==> src/rtl/msdap_pkg.sv <==
// Shared types for the MSDAP output path: one sample word per channel and the stereo pair
// that is buffered between the serial collector and the host interface.
package msdap_pkg;

    localparam int MSDAP_WORD_W = 40;

    typedef logic [MSDAP_WORD_W-1:0] msdap_word_t;

    typedef struct packed {
        msdap_word_t l;
        msdap_word_t r;
    } msdap_pair_t;

    typedef enum logic [1:0] {
        IDLE,
        SHIFT,
        WAIT_LOW
    } collector_state_t;

endpackage

==> src/rtl/msdap_pair_fifo.sv <==
// Stereo-pair FIFO with a registered head entry; a push shows on head_vld two clocks later.
// A push into a full FIFO is dropped unless a pop frees a slot in the same cycle; a pop on empty is ignored.
module msdap_pair_fifo
    import msdap_pkg::*;
#(
    parameter int DEPTH = 4
) (
    input  logic        core_clk,
    input  logic        rst,
    input  logic        push,
    input  msdap_pair_t push_dat,
    input  logic        pop,
    output logic        full,
    output logic        empty,
    output logic        head_vld,
    output msdap_pair_t head_dat
);

    localparam int AW = $clog2(DEPTH);

    logic [AW:0] wr_ptr;
    logic [AW:0] rd_ptr;
    logic [AW:0] rd_ptr_n;
    logic        do_push;
    logic        do_pop;
    logic        head_vld_n;
    msdap_pair_t mem [DEPTH];

    assign empty   = (wr_ptr == rd_ptr);
    assign full    = (wr_ptr[AW] != rd_ptr[AW]) && (wr_ptr[AW-1:0] == rd_ptr[AW-1:0]);
    assign do_pop  = pop && !empty;
    assign do_push = push && (!full || do_pop);

    assign rd_ptr_n = do_pop ? rd_ptr + (AW+1)'(1) : rd_ptr;

    // Head is judged against the pre-push write pointer, so a new entry only
    // reaches the head register one clock after it lands in memory.
    assign head_vld_n = (rd_ptr_n != wr_ptr);

    always_ff @(posedge core_clk or posedge rst) begin
        if (rst) begin
            wr_ptr   <= '0;
            rd_ptr   <= '0;
            head_vld <= 1'b0;
            head_dat <= '0;
        end else begin
            if (do_push) begin
                wr_ptr <= wr_ptr + (AW+1)'(1);
            end
            rd_ptr   <= rd_ptr_n;
            head_vld <= head_vld_n;
            head_dat <= head_vld_n ? mem[rd_ptr_n[AW-1:0]] : '0;
        end
    end

    always_ff @(posedge core_clk) begin
        if (do_push) begin
            mem[wr_ptr[AW-1:0]] <= push_dat;
        end
    end

endmodule

==> src/rtl/msdap_output_collector.sv <==
// Deserializes the MSB-first OutputL/OutputR words framed by OutReady into a stereo-pair FIFO.
// Pair reaches PairValid 2 clocks after the LSB is sampled; full FIFO drops the new pair and sets Overflow.
module msdap_output_collector
    import msdap_pkg::*;
#(
    parameter int WORD_W     = MSDAP_WORD_W,
    parameter int FIFO_DEPTH = 4
) (
    input  logic              SCLK,
    input  logic              Reset,
    input  logic              SampleEn,
    input  logic              OutReady,
    input  logic              OutputL,
    input  logic              OutputR,
    output logic [WORD_W-1:0] PairL,
    output logic [WORD_W-1:0] PairR,
    output logic              PairValid,
    input  logic              PairReady,
    output logic              Overflow,
    output logic              ShortWord,
    input  logic              ClearFlags
);

    localparam int CW = $clog2(WORD_W + 1);

    collector_state_t state, state_n;
    logic [CW-1:0]    cnt, cnt_n;
    msdap_word_t      shift_l, shift_l_n;
    msdap_word_t      shift_r, shift_r_n;
    logic             push;
    logic             short_set;
    logic             ovf_set;
    logic             pop;
    logic             fifo_full;
    logic             fifo_empty;
    msdap_pair_t      push_dat;
    msdap_pair_t      head_dat;

    always_ff @(posedge SCLK or posedge Reset) begin
        if (Reset) begin
            state   <= IDLE;
            cnt     <= '0;
            shift_l <= '0;
            shift_r <= '0;
        end else begin
            state   <= state_n;
            cnt     <= cnt_n;
            shift_l <= shift_l_n;
            shift_r <= shift_r_n;
        end
    end

    always_comb begin
        state_n   = state;
        cnt_n     = cnt;
        shift_l_n = shift_l;
        shift_r_n = shift_r;
        push      = 1'b0;
        short_set = 1'b0;
        case (state)
            IDLE: begin
                if (SampleEn && OutReady) begin
                    shift_l_n = {{(WORD_W-1){1'b0}}, OutputL};
                    shift_r_n = {{(WORD_W-1){1'b0}}, OutputR};
                    cnt_n     = CW'(1);
                    state_n   = SHIFT;
                end
            end
            SHIFT: begin
                if (cnt == CW'(WORD_W)) begin
                    // A sampled low in the push cycle already closes the frame.
                    push    = 1'b1;
                    state_n = (SampleEn && !OutReady) ? IDLE : WAIT_LOW;
                end else if (SampleEn) begin
                    if (OutReady) begin
                        shift_l_n = {shift_l[WORD_W-2:0], OutputL};
                        shift_r_n = {shift_r[WORD_W-2:0], OutputR};
                        cnt_n     = cnt + CW'(1);
                    end else begin
                        short_set = 1'b1;
                        shift_l_n = '0;
                        shift_r_n = '0;
                        cnt_n     = '0;
                        state_n   = IDLE;
                    end
                end
            end
            WAIT_LOW: begin
                if (SampleEn && !OutReady) begin
                    state_n = IDLE;
                end
            end
            default: begin
                state_n = IDLE;
            end
        endcase
    end

    assign push_dat = '{l: shift_l, r: shift_r};
    assign pop      = PairValid && PairReady && !fifo_empty;
    assign ovf_set  = push && fifo_full && !pop;

    msdap_pair_fifo #(
        .DEPTH (FIFO_DEPTH)
    ) u_fifo (
        .core_clk (SCLK),
        .rst      (Reset),
        .push     (push),
        .push_dat (push_dat),
        .pop      (pop),
        .full     (fifo_full),
        .empty    (fifo_empty),
        .head_vld (PairValid),
        .head_dat (head_dat)
    );

    assign PairL = head_dat.l;
    assign PairR = head_dat.r;

    // Set beats a same-cycle clear so no loss event can be hidden.
    always_ff @(posedge SCLK or posedge Reset) begin
        if (Reset) begin
            Overflow  <= 1'b0;
            ShortWord <= 1'b0;
        end else begin
            if (ovf_set) begin
                Overflow <= 1'b1;
            end else if (ClearFlags) begin
                Overflow <= 1'b0;
            end
            if (short_set) begin
                ShortWord <= 1'b1;
            end else if (ClearFlags) begin
                ShortWord <= 1'b0;
            end
        end
    end

endmodule

==> config.mk <==
export PLATFORM = asap7
export DESIGN_NAME = msdap_output_collector
export DESIGN_NICKNAME = d
export VERILOG_FILES = /design/src/rtl/msdap_pkg.sv /design/src/rtl/msdap_pair_fifo.sv /design/src/rtl/msdap_output_collector.sv
export SDC_FILE = /design/constraint.sdc
export NUM_CORES = 1
export LEC_CHECK = 0
export BUFFER_PORTS_ARGS = -buffer_cell BUFx2_ASAP7_75t_R
export CAP_MARGIN = 10
export CORE_ASPECT_RATIO = 0.8
export CORE_MARGIN = 1
export CORE_UTILIZATION = 45
export CORNER = TC
export DETAILED_ROUTE_END_ITERATION = 10
export SKIP_LAST_GASP = 1
export SLEW_MARGIN = 20
export SYNTH_ARGS = -nofsm -noshare
export SYNTH_HDL_FRONTEND = slang
export SYNTH_SLANG_ARGS = --single-unit
==> constraint.sdc <==
# times in ps, capacitances in fF
create_clock -name SCLK -period 660 [get_ports SCLK]
set_clock_uncertainty 5 [all_clocks]
set_input_delay 33 -clock SCLK [delete_from_list [all_inputs] [get_ports SCLK]]
set_output_delay 33 -clock SCLK [all_outputs]
set_load 2 [all_outputs]
==> run summary, run 1 <==
Setup repair after global routing left no endpoint under its margin. The final-report max-slew violation count came out at 0. Once layout is complete, the utilization of the core stands at 48.4%. Summing over every cut layer, the via total after detailed routing is 18800.

Dividing the detail-routed via count by the number of cells gives 7.21. The tightest min-delay check is of the input port to flop type. The maximum level of the CTS H-tree came out at 1. The deepest clock path buffer count came out at 3.

The category of the most critical setup path was flop to flop. The first global-routing pass estimated 9.33 mm of wire. Internal power comes to 1.83 mW. Power spread over the standard cell area amounts to 7970 mW/mm². The average wire per cell in the routed design is 2.32 µm, and the number of fillers in the final layout is 3525. For this block, the initial DRC count from the detailed router was 384. IR analysis of the VDD net gives a maximum drop of 0.00346 V. The tools report the kind of start point of the critical path as a flop. In the routed design, unresolved DRC markers number 0. The run finished with clean final reports. The net total in the final layout was 2376.

After synthesis the cells add up to 315 µm². The final layout contains routed wiring with a total length of 6.04 mm. The tools report the number of global-route vias before repair as 17000.

The quantity of gates resized following cts was 0; the mean instance size in the synthesized netlist was 0.144 µm². Number of nets still failing antenna checks after routing: 0. TritonCTS built the clock tree. Cell occurring most often along the worst timing path: OA211x2_ASAP7_75t_R. In this run the static leakage power is 306 nW. The maximum clock frequency is 1990 MHz. The cell at the root of the clock tree was BUFx8_ASAP7_75t_R. Entering global routing, the biggest net connects 146 pins. The share of the Yosys chip area taken by registers is 50.9%.

The clock period minus worst slack is 502 ps, and the number of buffers added by the clock tree synthesis step is 27. At the pin with the least slew margin, the transition time is 226 ps. The switching power as a share of total power came out at 31.7%.

Summed over all failing endpoints, the final setup total negative slack is 0 ps. Clock-pin slew was measured on the worst setup and hold paths at 17 ps. The share of the clock period used by the worst path was 76.1%; the starting utilization of the core area was 45.4%. In this run the tightest slew margin relative to its limit is 29.3%. The total setup buffers inserted after CTS is 0.

The worst setup path is captured at a flop. Arrival time at the worst endpoint: 576 ps. Power comes to 2.68 mW. In this run the worst path has a maximum fanout of 145. Number of buffers and inverters on the critical path: 1. Leaving out fill and tap cells, the most frequent cells in the layout are 330 x NAND2x1_ASAP7_75t_R, 320 x DFFHQNx1_ASAP7_75t_R, 257 x INVx1_ASAP7_75t_R, 244 x OA21x2_ASAP7_75t_R.

In this run the core area contains 87 standard-cell rows. The total inserted antenna cells is 0. The later pin in the worst-skew pair is clocked with a latency of 99 ps. Among all stages on the critical path, the largest delay is contributed by OA211x2_ASAP7_75t_R. Most common cell after layout, fill and taps aside: NAND2x1_ASAP7_75t_R.

The cell type group with the largest total delay on the critical path is compound AO/OA/AOI/OAI gates. The number of hold violations in the final report was 0; the floorplan die height was 25.7 µm. The sum of net half-perimeters after detailed placement was 3.26 mm; the share of final-layout standard cells stronger than drive strength 1 was 32.6%. For the post-route worst hold slack, the log shows 6.73 ps.

The switching power was 849 µW. Walking the worst path, the cells encountered are XOR2x2 -> OR4x1 -> OA211x2 -> BUFx24 -> NAND2x1 -> OA211x2 -> OA21x2. Counting distinct cell types in the post-synthesis netlist gives 26. The first detailed-routing pass took 6 iterations.

The delay of the slowest cell on the worst path is 87 ps, and the global-route usage over all layers is 8.81%. The count of pins on the block boundary is 91. The count of buffers inserted at the top-level ports was 90.

The die covers 811 µm². Summed over all layers, the global routing overflow is 0. Hold repair after CTS inserted 21 buffers. The tree built by TritonCTS fans out to 497 sinks.

The combinational cell fraction of total power is 38.1%. The die width was 31.6 µm. Fraction of power consumed by sequential logic: 38.0%. The last weighted congestion value of the routability-driven placer was 0.522.

The share of total power dissipated in the clock network is 23.8%. The total area inside the core boundary comes to 694 µm². The synthesized design contains 497 register bits. Synthesis handed over a netlist of 2188 instances.

The final setup violation count was 0; the required time at the worst-slack endpoint was 734 ps. The area growth from synthesis to layout is 6.59%. The count of yosys warnings during synthesis is 1, and the max-capacitance violation count is 0.
[kinds of logic after synthesis]
group / synth area share [%]
compound gates: 23.4
other cells: 0.0139
buf+inv: 8.53
xor+xnor: 0.560
simple gates: 16.7
flops: 50.9
[sequential cells by signal (all words and copies together), names as in the netlist]
| signal | cells |
|---|---|
| shift_l | 40 |
| cnt | 6 |
| u_fifo.head_vld | 1 |
| state | 2 |
| shift_r | 40 |
| u_fifo.mem | 320 |
| u_fifo.wr_ptr | 3 |
| u_fifo.head_dat | 80 |
| Overflow | 1 |
| ShortWord | 1 |
| u_fifo.rd_ptr | 3 |
[final timing paths]
kind	startpoint	endpoint	slack [ps]	depth (start not counted)
min in group asynchronous	Reset	u_fifo.head_dat[31]$_DFF_PP0_	11	5
min reg2reg	u_fifo.mem[1][66]$_DFFE_PP_	u_fifo.mem[1][66]$_DFFE_PP_	49	1
max reg2reg	u_fifo.wr_ptr[1]$_DFFE_PP0P_	u_fifo.head_dat[74]$_DFF_PP0_	158	7
max in group asynchronous	Reset	shift_l[2]$_DFFE_PP0P_	474	6
min	OutReady	shift_r[0]$_DFFE_PP0P_	7	4
max	u_fifo.wr_ptr[1]$_DFFE_PP0P_	u_fifo.head_dat[74]$_DFF_PP0_	158	7
[per-layer routing]
| layer | part of all wire, % | vias up | routed length (µm) | global-route usage [%] |
|---|---|---|---|---|
| M1 | - | 7283 | - | - |
| M2 | 44 | 10700 | 2650 | 22.6 |
| M7 | 0 | - | 0 | 0 |
| M4 | 6.2 | 99 | 374 | 1.50 |
| M6 | 0 | 0 | 0 | 0 |
| M3 | 48 | 672 | 2900 | 17.6 |
| M5 | 1.9 | 0 | 115 | 1.21 |
[area by class of cell]
cell class	instances	area, µm²	share of cell area (%)
repair buffers	134	11.2	3.34
well taps	218	6.36	1.89
multi-input cells	1272	128	38.1
inverters	259	11.4	3.40
flip-flops and latches	497	160	47.7
clock inverters	4	0.394	0.117
tie cells	177	7.74	2.30
clock buffers	45	10.6	3.15
[through the flow]
step	cells	setup WS, ps	cell area, µm²
2_1_floorplan	2364	139	323
3_3_place_gp	2536	206	324
3_5_place_dp	2536	196	324
4_1_cts	2606	165	336
5_1_grt	2606	163	336
6_report	2606	158	336
[synth_stat cells]
library cell	count	area (µm²)
OA33x2_ASAP7_75t_R	1	0.146
OAI21x1_ASAP7_75t_R	84	9.80
AND3x1_ASAP7_75t_R	8	0.700
XNOR2x2_ASAP7_75t_R	7	1.12
BUFx4f_ASAP7_75t_R	3	0.350
TIEHIx1_ASAP7_75t_R	1	0.0437
XOR2x2_ASAP7_75t_R	4	0.642
OR5x1_ASAP7_75t_R	1	0.117
OA21x2_ASAP7_75t_R	244	24.9
AND5x2_ASAP7_75t_R	1	0.292
AO21x1_ASAP7_75t_R	8	0.700
DFFASRHQNx1_ASAP7_75t_R	177	67.1
BUFx6f_ASAP7_75t_R	34	4.96
OR2x2_ASAP7_75t_R	4	0.350
OR3x1_ASAP7_75t_R	84	7.35
BUFx12f_ASAP7_75t_R	6	1.57
INVx1_ASAP7_75t_R	258	11.3
NAND2x1_ASAP7_75t_R	330	28.9
OR4x1_ASAP7_75t_R	3	0.306
AND2x2_ASAP7_75t_R	166	14.5
INVx4_ASAP7_75t_R	1	0.0875
BUFx2_ASAP7_75t_R	104	7.58
BUFx3_ASAP7_75t_R	12	1.05
OA211x2_ASAP7_75t_R	166	19.4
AOI21x1_ASAP7_75t_R	161	18.8
DFFHQNx1_ASAP7_75t_R	320	93.3
[worst reg2reg max path, stage delays in order, from the launching register on]
cell	delay, ps
DFFASRHQNx1_ASAP7_75t_R	85
XOR2x2_ASAP7_75t_R	40
OR4x1_ASAP7_75t_R	37
OA211x2_ASAP7_75t_R	87
BUFx24_ASAP7_75t_R	75
NAND2x1_ASAP7_75t_R	101
OA211x2_ASAP7_75t_R	31
OA21x2_ASAP7_75t_R	23
[power by group through the flow]
stage          logic, mW  registers [mW]  clock network, mW
6_report            1.02            1.02              0.638
2_1_floorplan      0.910            1.03                  0
3_3_place_gp        1.03            1.05                  0
5_1_grt             1.08            1.02              0.671
3_5_place_dp        1.03            1.05                  0
4_1_cts             1.03            1.02              0.647
(Power assumes the default switching activity.)
==> run 2: changes to the inputs <==
- PLACE_DENSITY: not set -> 0.66
- clock period: 660 -> 400 ps (I/O delays scaled with it)
==> run summary, run 2 (synthesis results as in run 1) <==
Kind of start point of the critical path: a flop (unchanged). The end-of-flow core utilization came out at 49.1% (was 48.4%). Most common cell after layout, fill and taps aside: NAND2x1_ASAP7_75t_R (unchanged). The detailed-route vias per instance is 7.35 (was 7.21), and the total setup buffers inserted after CTS is 0 (unchanged).

The overall die area was 811 µm² (unchanged); the net total in the final layout was 2404 (was 2376). The logs give 0 (unchanged) for the number of nets still failing antenna checks after routing and 9.44 mm (was 9.33 mm) for the wire length of the first global-routing pass. The top fanout value on the critical path came out at 43 (was 145).

The run finished with clean final reports. The starting utilization of the core area is 45.4% (unchanged), and the clock slew at the register clock pins of the worst setup and hold paths is 19 ps (was 17 ps). The first-pass iteration count of the detailed router came out at 5 (was 6). The aggregate global routing overflow was 0 (unchanged). For the maximum clock frequency, the log shows 2590 MHz (was 1990 MHz). The power density over the cells was 13200 mW/mm² (was 7970 mW/mm²); the vias after detailed routing was 19400 (was 18800). The count of buffers inserted at the top-level ports was 90 (unchanged); the slew of the pin with the lowest slew margin was 146 ps (was 226 ps). The pin count of the biggest net entering global routing was 87 (was 146); the number of sinks on the clock net was 497 (unchanged). The average wire per cell in the routed design works out to 2.28 µm (was 2.32 µm).

The cell at the root of the clock tree is BUFx8_ASAP7_75t_R (unchanged). The power consumption came out at 4.49 mW (was 2.68 mW). The logs give 0 (unchanged) for the remaining design rule violation count and 457 (was 384) for the detailed router's first-iteration violation count. The logs give 27 (unchanged) for the number of buffers added by the clock tree synthesis step and 91 (unchanged) for the count of pins on the block boundary. The tools report the total inserted antenna cells as 0 (unchanged).

The placement row count was 87 (unchanged); the cell area after layout was 341 µm² (was 336 µm²). The number of fillers in the final layout was 3442 (was 3525). Top library cells by usage in the layout, fill and taps aside: 330 x NAND2x1_ASAP7_75t_R, 320 x DFFHQNx1_ASAP7_75t_R, 257 x INVx1_ASAP7_75t_R, 244 x OA21x2_ASAP7_75t_R (unchanged).

Static leakage power: 315 nW (was 306 nW). The final-layout setup total negative slack was 0 ps (unchanged); the flip-flop count of the largest register after layout was 320 (unchanged). The beginning of the worst register-to-register path is u_fifo.wr_ptr[1]$_DFFE_PP0P_ (unchanged). Max-capacitance violation count: 0 (unchanged). The category of the most critical setup path is flop to flop (unchanged).

Floorplan die height: 25.7 µm (unchanged). The last weighted congestion value of the routability-driven placer was 0.534 (was 0.522). The tools report the timing startpoint of the critical path as u_fifo.wr_ptr[1]$_DFFE_PP0P_ (unchanged). For the required time at the worst-slack endpoint, the log shows 470 ps (was 734 ps). Setup repair after global routing left no endpoint under its margin. The logs give 25 (was 21) for the number of buffers inserted for hold repair after clock tree synthesis and 3.50 mm (was 3.26 mm) for the sum of net half-perimeters after detailed placement. The post-route worst hold slack came out at 2.03 ps (was 6.73 ps). The share of final-layout standard cells stronger than drive strength 1 is 33.4% (was 32.6%).

The source-to-sink clock delay at the later pin of the worst-skew pair is 109 ps (was 99 ps). The tools report the endpoint kind of the worst setup timing path as a flop (unchanged). Number of standard cells in the final layout excluding fillers: 2634 (was 2606).

The cell area after placement is 327 µm² (was 324 µm²), and the maximum level of the CTS H-tree is 1 (unchanged). Arrival time at the worst endpoint: 456 ps (was 576 ps). The worst ir drop on vdd came out at 0.00600 V (was 0.00346 V).

The final-report max-slew violation count was 0 (unchanged). The placeable core area is 694 µm² (unchanged). The final routed wirelength across all metal layers is 6.02 mm (was 6.04 mm), and the number of global-route vias before repair is 17700 (was 17000).

The worst setup timing slack at the placement stage is 33.8 ps (was 196 ps), and the final worst-path setup slack is 14.0 ps (was 158 ps). The die width was 31.6 µm (unchanged). The path class of the lowest-slack min-delay path is input port to asynchronous set/reset pin (was input port to flop). Global-route usage over all layers: 8.84% (was 8.81%). The relative max-transition margin was 54.4% (was 29.3%); the clock period minus worst slack was 386 ps (was 502 ps).

The final setup violation count is 0 (unchanged), and the share of the clock period used by the worst path is 96.5% (was 76.1%). The deepest clock path buffer count came out at 3 (unchanged). TritonCTS built the clock tree. The synthesis-to-finish area growth works out to 8.10% (was 6.59%). For the number of instances in the placed design, the log shows 2560 (was 2536).

The tools report the number of hold violations in the final report as 0 (unchanged).
run 2: cell count changes in the layout (fill, tap and decap cells not counted), sizes merged:
cell and delta:
BUF +27, CKINVDC +1
run 2: worst paths after layout:
| check | end | slack (ps) | cells past startpoint |
|---|---|---|---|
| worst max register to register | u_fifo.head_dat[19]$_DFF_PP0_ | 14 | 9 |
| worst max-delay path | u_fifo.head_dat[19]$_DFF_PP0_ | 14 | 9 |
| max in group asynchronous | shift_l[6]$_DFFE_PP0P_ | 324 | 6 |
| min in group SCLK | shift_r[0]$_DFFE_PP0P_ | 7 | 5 |
| worst min-delay path | u_fifo.head_dat[17]$_DFF_PP0_ | 2 | 6 |
| worst min register to register | u_fifo.mem[3][65]$_DFFE_PP_ | 49 | 1 |
run 2: final cells by class:
cell class / count / area, µm² / area share (%)
Tap cell: 218 / 6.36 / 1.87
Tie cell: 177 / 7.74 / 2.27
Inverter: 259 / 11.4 / 3.35
Clock buffer: 44 / 10.9 / 3.19
Clock inverter: 5 / 0.714 / 0.210
Sequential cell: 497 / 160 / 47.1
Timing Repair Buffer: 162 / 15.3 / 4.50
Multi-Input combinational cell: 1272 / 128 / 37.5
run 2: worst max-delay path, cell delays in order, from the launching register on:
cell                     delay (ps)
DFFASRHQNx1_ASAP7_75t_R          64
BUFx3_ASAP7_75t_R                30
XOR2x2_ASAP7_75t_R               30
OR4x1_ASAP7_75t_R                37
OA211x2_ASAP7_75t_R              47
BUFx6f_ASAP7_75t_R               25
BUFx6f_ASAP7_75t_R               26
NAND2x1_ASAP7_75t_R              24
OA211x2_ASAP7_75t_R              29
OA21x2_ASAP7_75t_R               22
run 2: layer usage:
metal  vias up  track usage (%)  routed length (µm)
M2       11100             22.4                2530
M7           -                0                   0
M4          97             1.26                 421
M5           0             1.39                 120
M3         861             18.0                2950
M6           0                0                   0
M1        7339                -                   -
run 2: report_power, final:
group | switching [mW] | internal, mW
Sequential | 0.0773 | 1.60
Combinational | 0.829 | 0.903
Clock | 0.512 | 0.569
Total | 1.42 | 3.07
==> run 3: changes to the inputs <==
- PLACE_DENSITY: 0.66 -> not set
- clock period: 400 -> 475 ps (I/O delays scaled with it)
==> run summary, run 3 (synthesis results as in run 1) <==
The run finished with clean final reports. Top library cells by usage in the layout, fill and taps aside: 330 x NAND2x1_ASAP7_75t_R, 320 x DFFHQNx1_ASAP7_75t_R, 257 x INVx1_ASAP7_75t_R, 244 x OA21x2_ASAP7_75t_R (unchanged). The post-route worst hold slack is 5.44 ps (was 2.03 ps), and the final routed wirelength across all metal layers is 6.09 mm (was 6.02 mm).

Path class of the lowest-slack min-delay path: input port to flop (was input port to asynchronous set/reset pin). For the remaining design rule violation count, the log shows 0 (unchanged). The delay of the slowest cell on the worst path works out to 87 ps (was 64 ps). The endpoint kind of the worst setup timing path was a flop (unchanged). The maximum level of the CTS H-tree was 1 (unchanged); the sum of net half-perimeters after detailed placement was 3.27 mm (was 3.50 mm).

The run gives 3.76 mW (was 4.49 mW) as the power consumption. Floorplan die height: 25.7 µm (unchanged). The cell type group with the largest total delay on the critical path is compound AO/OA/AOI/OAI gates (unchanged). TritonCTS built the clock tree. The tools report the kind of start point of the critical path as a flop (unchanged). For the static leakage power, the log shows 309 nW (was 315 nW). The run gives 0 (unchanged) as the number of nets still failing antenna checks after routing. The most common cell after layout, fill and taps aside was NAND2x1_ASAP7_75t_R (unchanged).

The share of the clock period used by the worst path works out to 87.9% (was 96.5%). The deepest clock path buffer count was 3 (unchanged); the clock period minus worst slack was 417 ps (was 386 ps). For the total inserted antenna cells, the log shows 0 (unchanged). The tools report the detailed router's first-iteration violation count as 432 (was 457). The run gives 91 (unchanged) as the count of pins on the block boundary. Cell breakdown of the critical path: XOR2x2 -> OR4x1 -> OA211x2 -> BUFx24 -> NAND2x1 -> OA211x2 -> OA21x2 (was BUFx3 -> XOR2x2 -> OR4x1 -> OA211x2 -> BUFx6f -> BUFx6f -> NAND2x1 -> OA211x2 -> OA21x2). Quantity of gates resized following cts: 0.

The tools report the maximum clock frequency as 2400 MHz (was 2590 MHz). The vias after detailed routing is 19300 (was 19400), and the arrival time at the worst endpoint is 488 ps (was 456 ps). The logs give 138 (was 87) for the pin count of the biggest net entering global routing and 27 (unchanged) for the number of buffers added by the clock tree synthesis step.

The tools report the final setup violation count as 0 (unchanged). The global-route usage over all layers is 8.88% (was 8.84%). The cell type of the slowest stage on the worst timing path is DFFASRHQNx1_ASAP7_75t_R (unchanged). The relative max-transition margin was 31.3% (was 54.4%); the share of final-layout standard cells stronger than drive strength 1 was 32.8% (was 33.4%). The net total in the final layout is 2385 (was 2404). Source-to-sink clock delay at the later pin of the worst-skew pair: 99 ps (was 109 ps). For the final-report max-slew violation count, the log shows 0 (unchanged). Detailed-route vias per instance: 7.38 (was 7.35).

The number of buffers and inverters on the critical path is 1 (was 3), and the overall die area is 811 µm² (unchanged). Counting stages on the worst path, the most repeated cell is OA211x2_ASAP7_75t_R. The number of global-route vias before repair was 17600 (was 17700).

Setup repair after global routing left no endpoint under its margin. The clock slew at the register clock pins of the worst setup and hold paths was 17 ps (was 19 ps). The number of sinks on the clock net was 497 (unchanged); the last weighted congestion value of the routability-driven placer was 0.530 (was 0.534). The average wire per cell in the routed design came out at 2.33 µm (was 2.28 µm). The max-capacitance violation count was 0 (unchanged); the synthesis-to-finish area growth was 7.21% (was 8.10%). The logs give 9.44 mm (about the same) for the wire length of the first global-routing pass and 4 (was 5) for the first-pass iteration count of the detailed router. The cell at the root of the clock tree is BUFx8_ASAP7_75t_R (unchanged). Starting utilization of the core area: 45.4% (unchanged). The required time at the worst-slack endpoint was 546 ps (was 470 ps). Placement row count: 87 (unchanged).

The placeable core area came out at 694 µm² (unchanged). The worst ir drop on vdd was 0.00748 V (was 0.00600 V). Slew of the pin with the lowest slew margin: 220 ps (was 146 ps). The count of buffers inserted at the top-level ports works out to 90 (unchanged).

The power density over the cells was 11100 mW/mm² (was 13200 mW/mm²). Category of the most critical setup path: flop to flop (unchanged). The flip-flop count of the largest register after layout was 320 (unchanged); the aggregate global routing overflow was 0 (unchanged). For the number of hold violations in the final report, the log shows 0 (unchanged). Die width: 31.6 µm (unchanged).

The top fanout value on the critical path is 137 (was 43), and the final-layout setup total negative slack is 0 ps (unchanged).
==> run 3: cell types whose count changed in the layout (fill, tap and decap cells not counted) <==
cell                      before  now
BUFx6f_ASAP7_75t_R            23   14
BUFx10_ASAP7_75t_R             8    6
INVx6_ASAP7_75t_R              1    0
CKINVDCx6p67_ASAP7_75t_R       1    0
CKINVDCx11_ASAP7_75t_R         0    1
INVx3_ASAP7_75t_R              1    4
BUFx4f_ASAP7_75t_R             6    5
BUFx3_ASAP7_75t_R             18   10
INVx4_ASAP7_75t_R              3    1
BUFx8_ASAP7_75t_R              5    3
BUFx2_ASAP7_75t_R            117  120
BUFx4_ASAP7_75t_R              1    0
==> run 3: area by class of cell <==
class	instances	area (µm²)
Sequential cell	497	160
Multi-Input combinational cell	1272	128
Timing Repair Buffer	143	12.3
Inverter	259	11.4
Tap cell	218	6.36
Fill cell	3532	356
Tie cell	177	7.74
Clock inverter	5	0.671
Clock buffer	43	11.1
==> run 3: final timing paths <==
path / start / end / slack (ps) / depth (start not counted)
max reg2reg: u_fifo.wr_ptr[1]$_DFFE_PP0P_ / u_fifo.head_dat[53]$_DFF_PP0_ / 58 / 7
max in group asynchronous: Reset / u_fifo.head_dat[54]$_DFF_PP0_ / 314 / 6
min reg2reg: u_fifo.mem[3][19]$_DFFE_PP_ / u_fifo.mem[3][19]$_DFFE_PP_ / 49 / 1
min: OutReady / cnt[0]$_DFFE_PP0P_ / 5 / 5
min in group asynchronous: Reset / shift_r[20]$_DFFE_PP0P_ / 8 / 5
max: u_fifo.wr_ptr[1]$_DFFE_PP0P_ / u_fifo.head_dat[53]$_DFF_PP0_ / 58 / 7
==> run 3: report_power, final <==
| group | internal (mW) | switching (mW) |
|---|---|---|
| logic | 0.729 | 0.689 |
| clock network | 0.493 | 0.433 |
| registers | 1.35 | 0.0691 |
==> run 3: repair_timing <==
action	in CTS	in global routing
hold buffers	25	0
hold endpoints to repair	111	0
setup buffers	0	0
==> run 3: layer usage <==
metal  vias to the layer above  wire (µm)  global-route usage, %
M7                           -          0                      0
M6                           0          0                      0
M5                           2        110                   1.17
M4                          99        424                   1.48
M3                         756       2920                   17.9
M2                       11100       2630                   22.7
M1                        7300          -                      -
==> run 3: through the flow <==
step / instances / util (%) / cell area, µm² / setup WS (ps)
6_report: 2614 / 48.7 / 338 / 57.6
5_1_grt: 2614 / 48.7 / 338 / 48.9
4_1_cts: 2614 / 48.7 / 338 / 78.2
3_5_place_dp: 2541 / 46.8 / 324 / 82.2
3_3_place_gp: 2541 / 46.8 / 324 / 82.7
2_1_floorplan: 2364 / - / 323 / 138
==> run 3: worst reg2reg max path: stages, from the launching register on <==
cell and delay [ps]:
DFFASRHQNx1_ASAP7_75t_R 87, XOR2x2_ASAP7_75t_R 40, OR4x1_ASAP7_75t_R 37, OA211x2_ASAP7_75t_R 53, BUFx24_ASAP7_75t_R 41, NAND2x1_ASAP7_75t_R 83, OA211x2_ASAP7_75t_R 30, OA21x2_ASAP7_75t_R 22
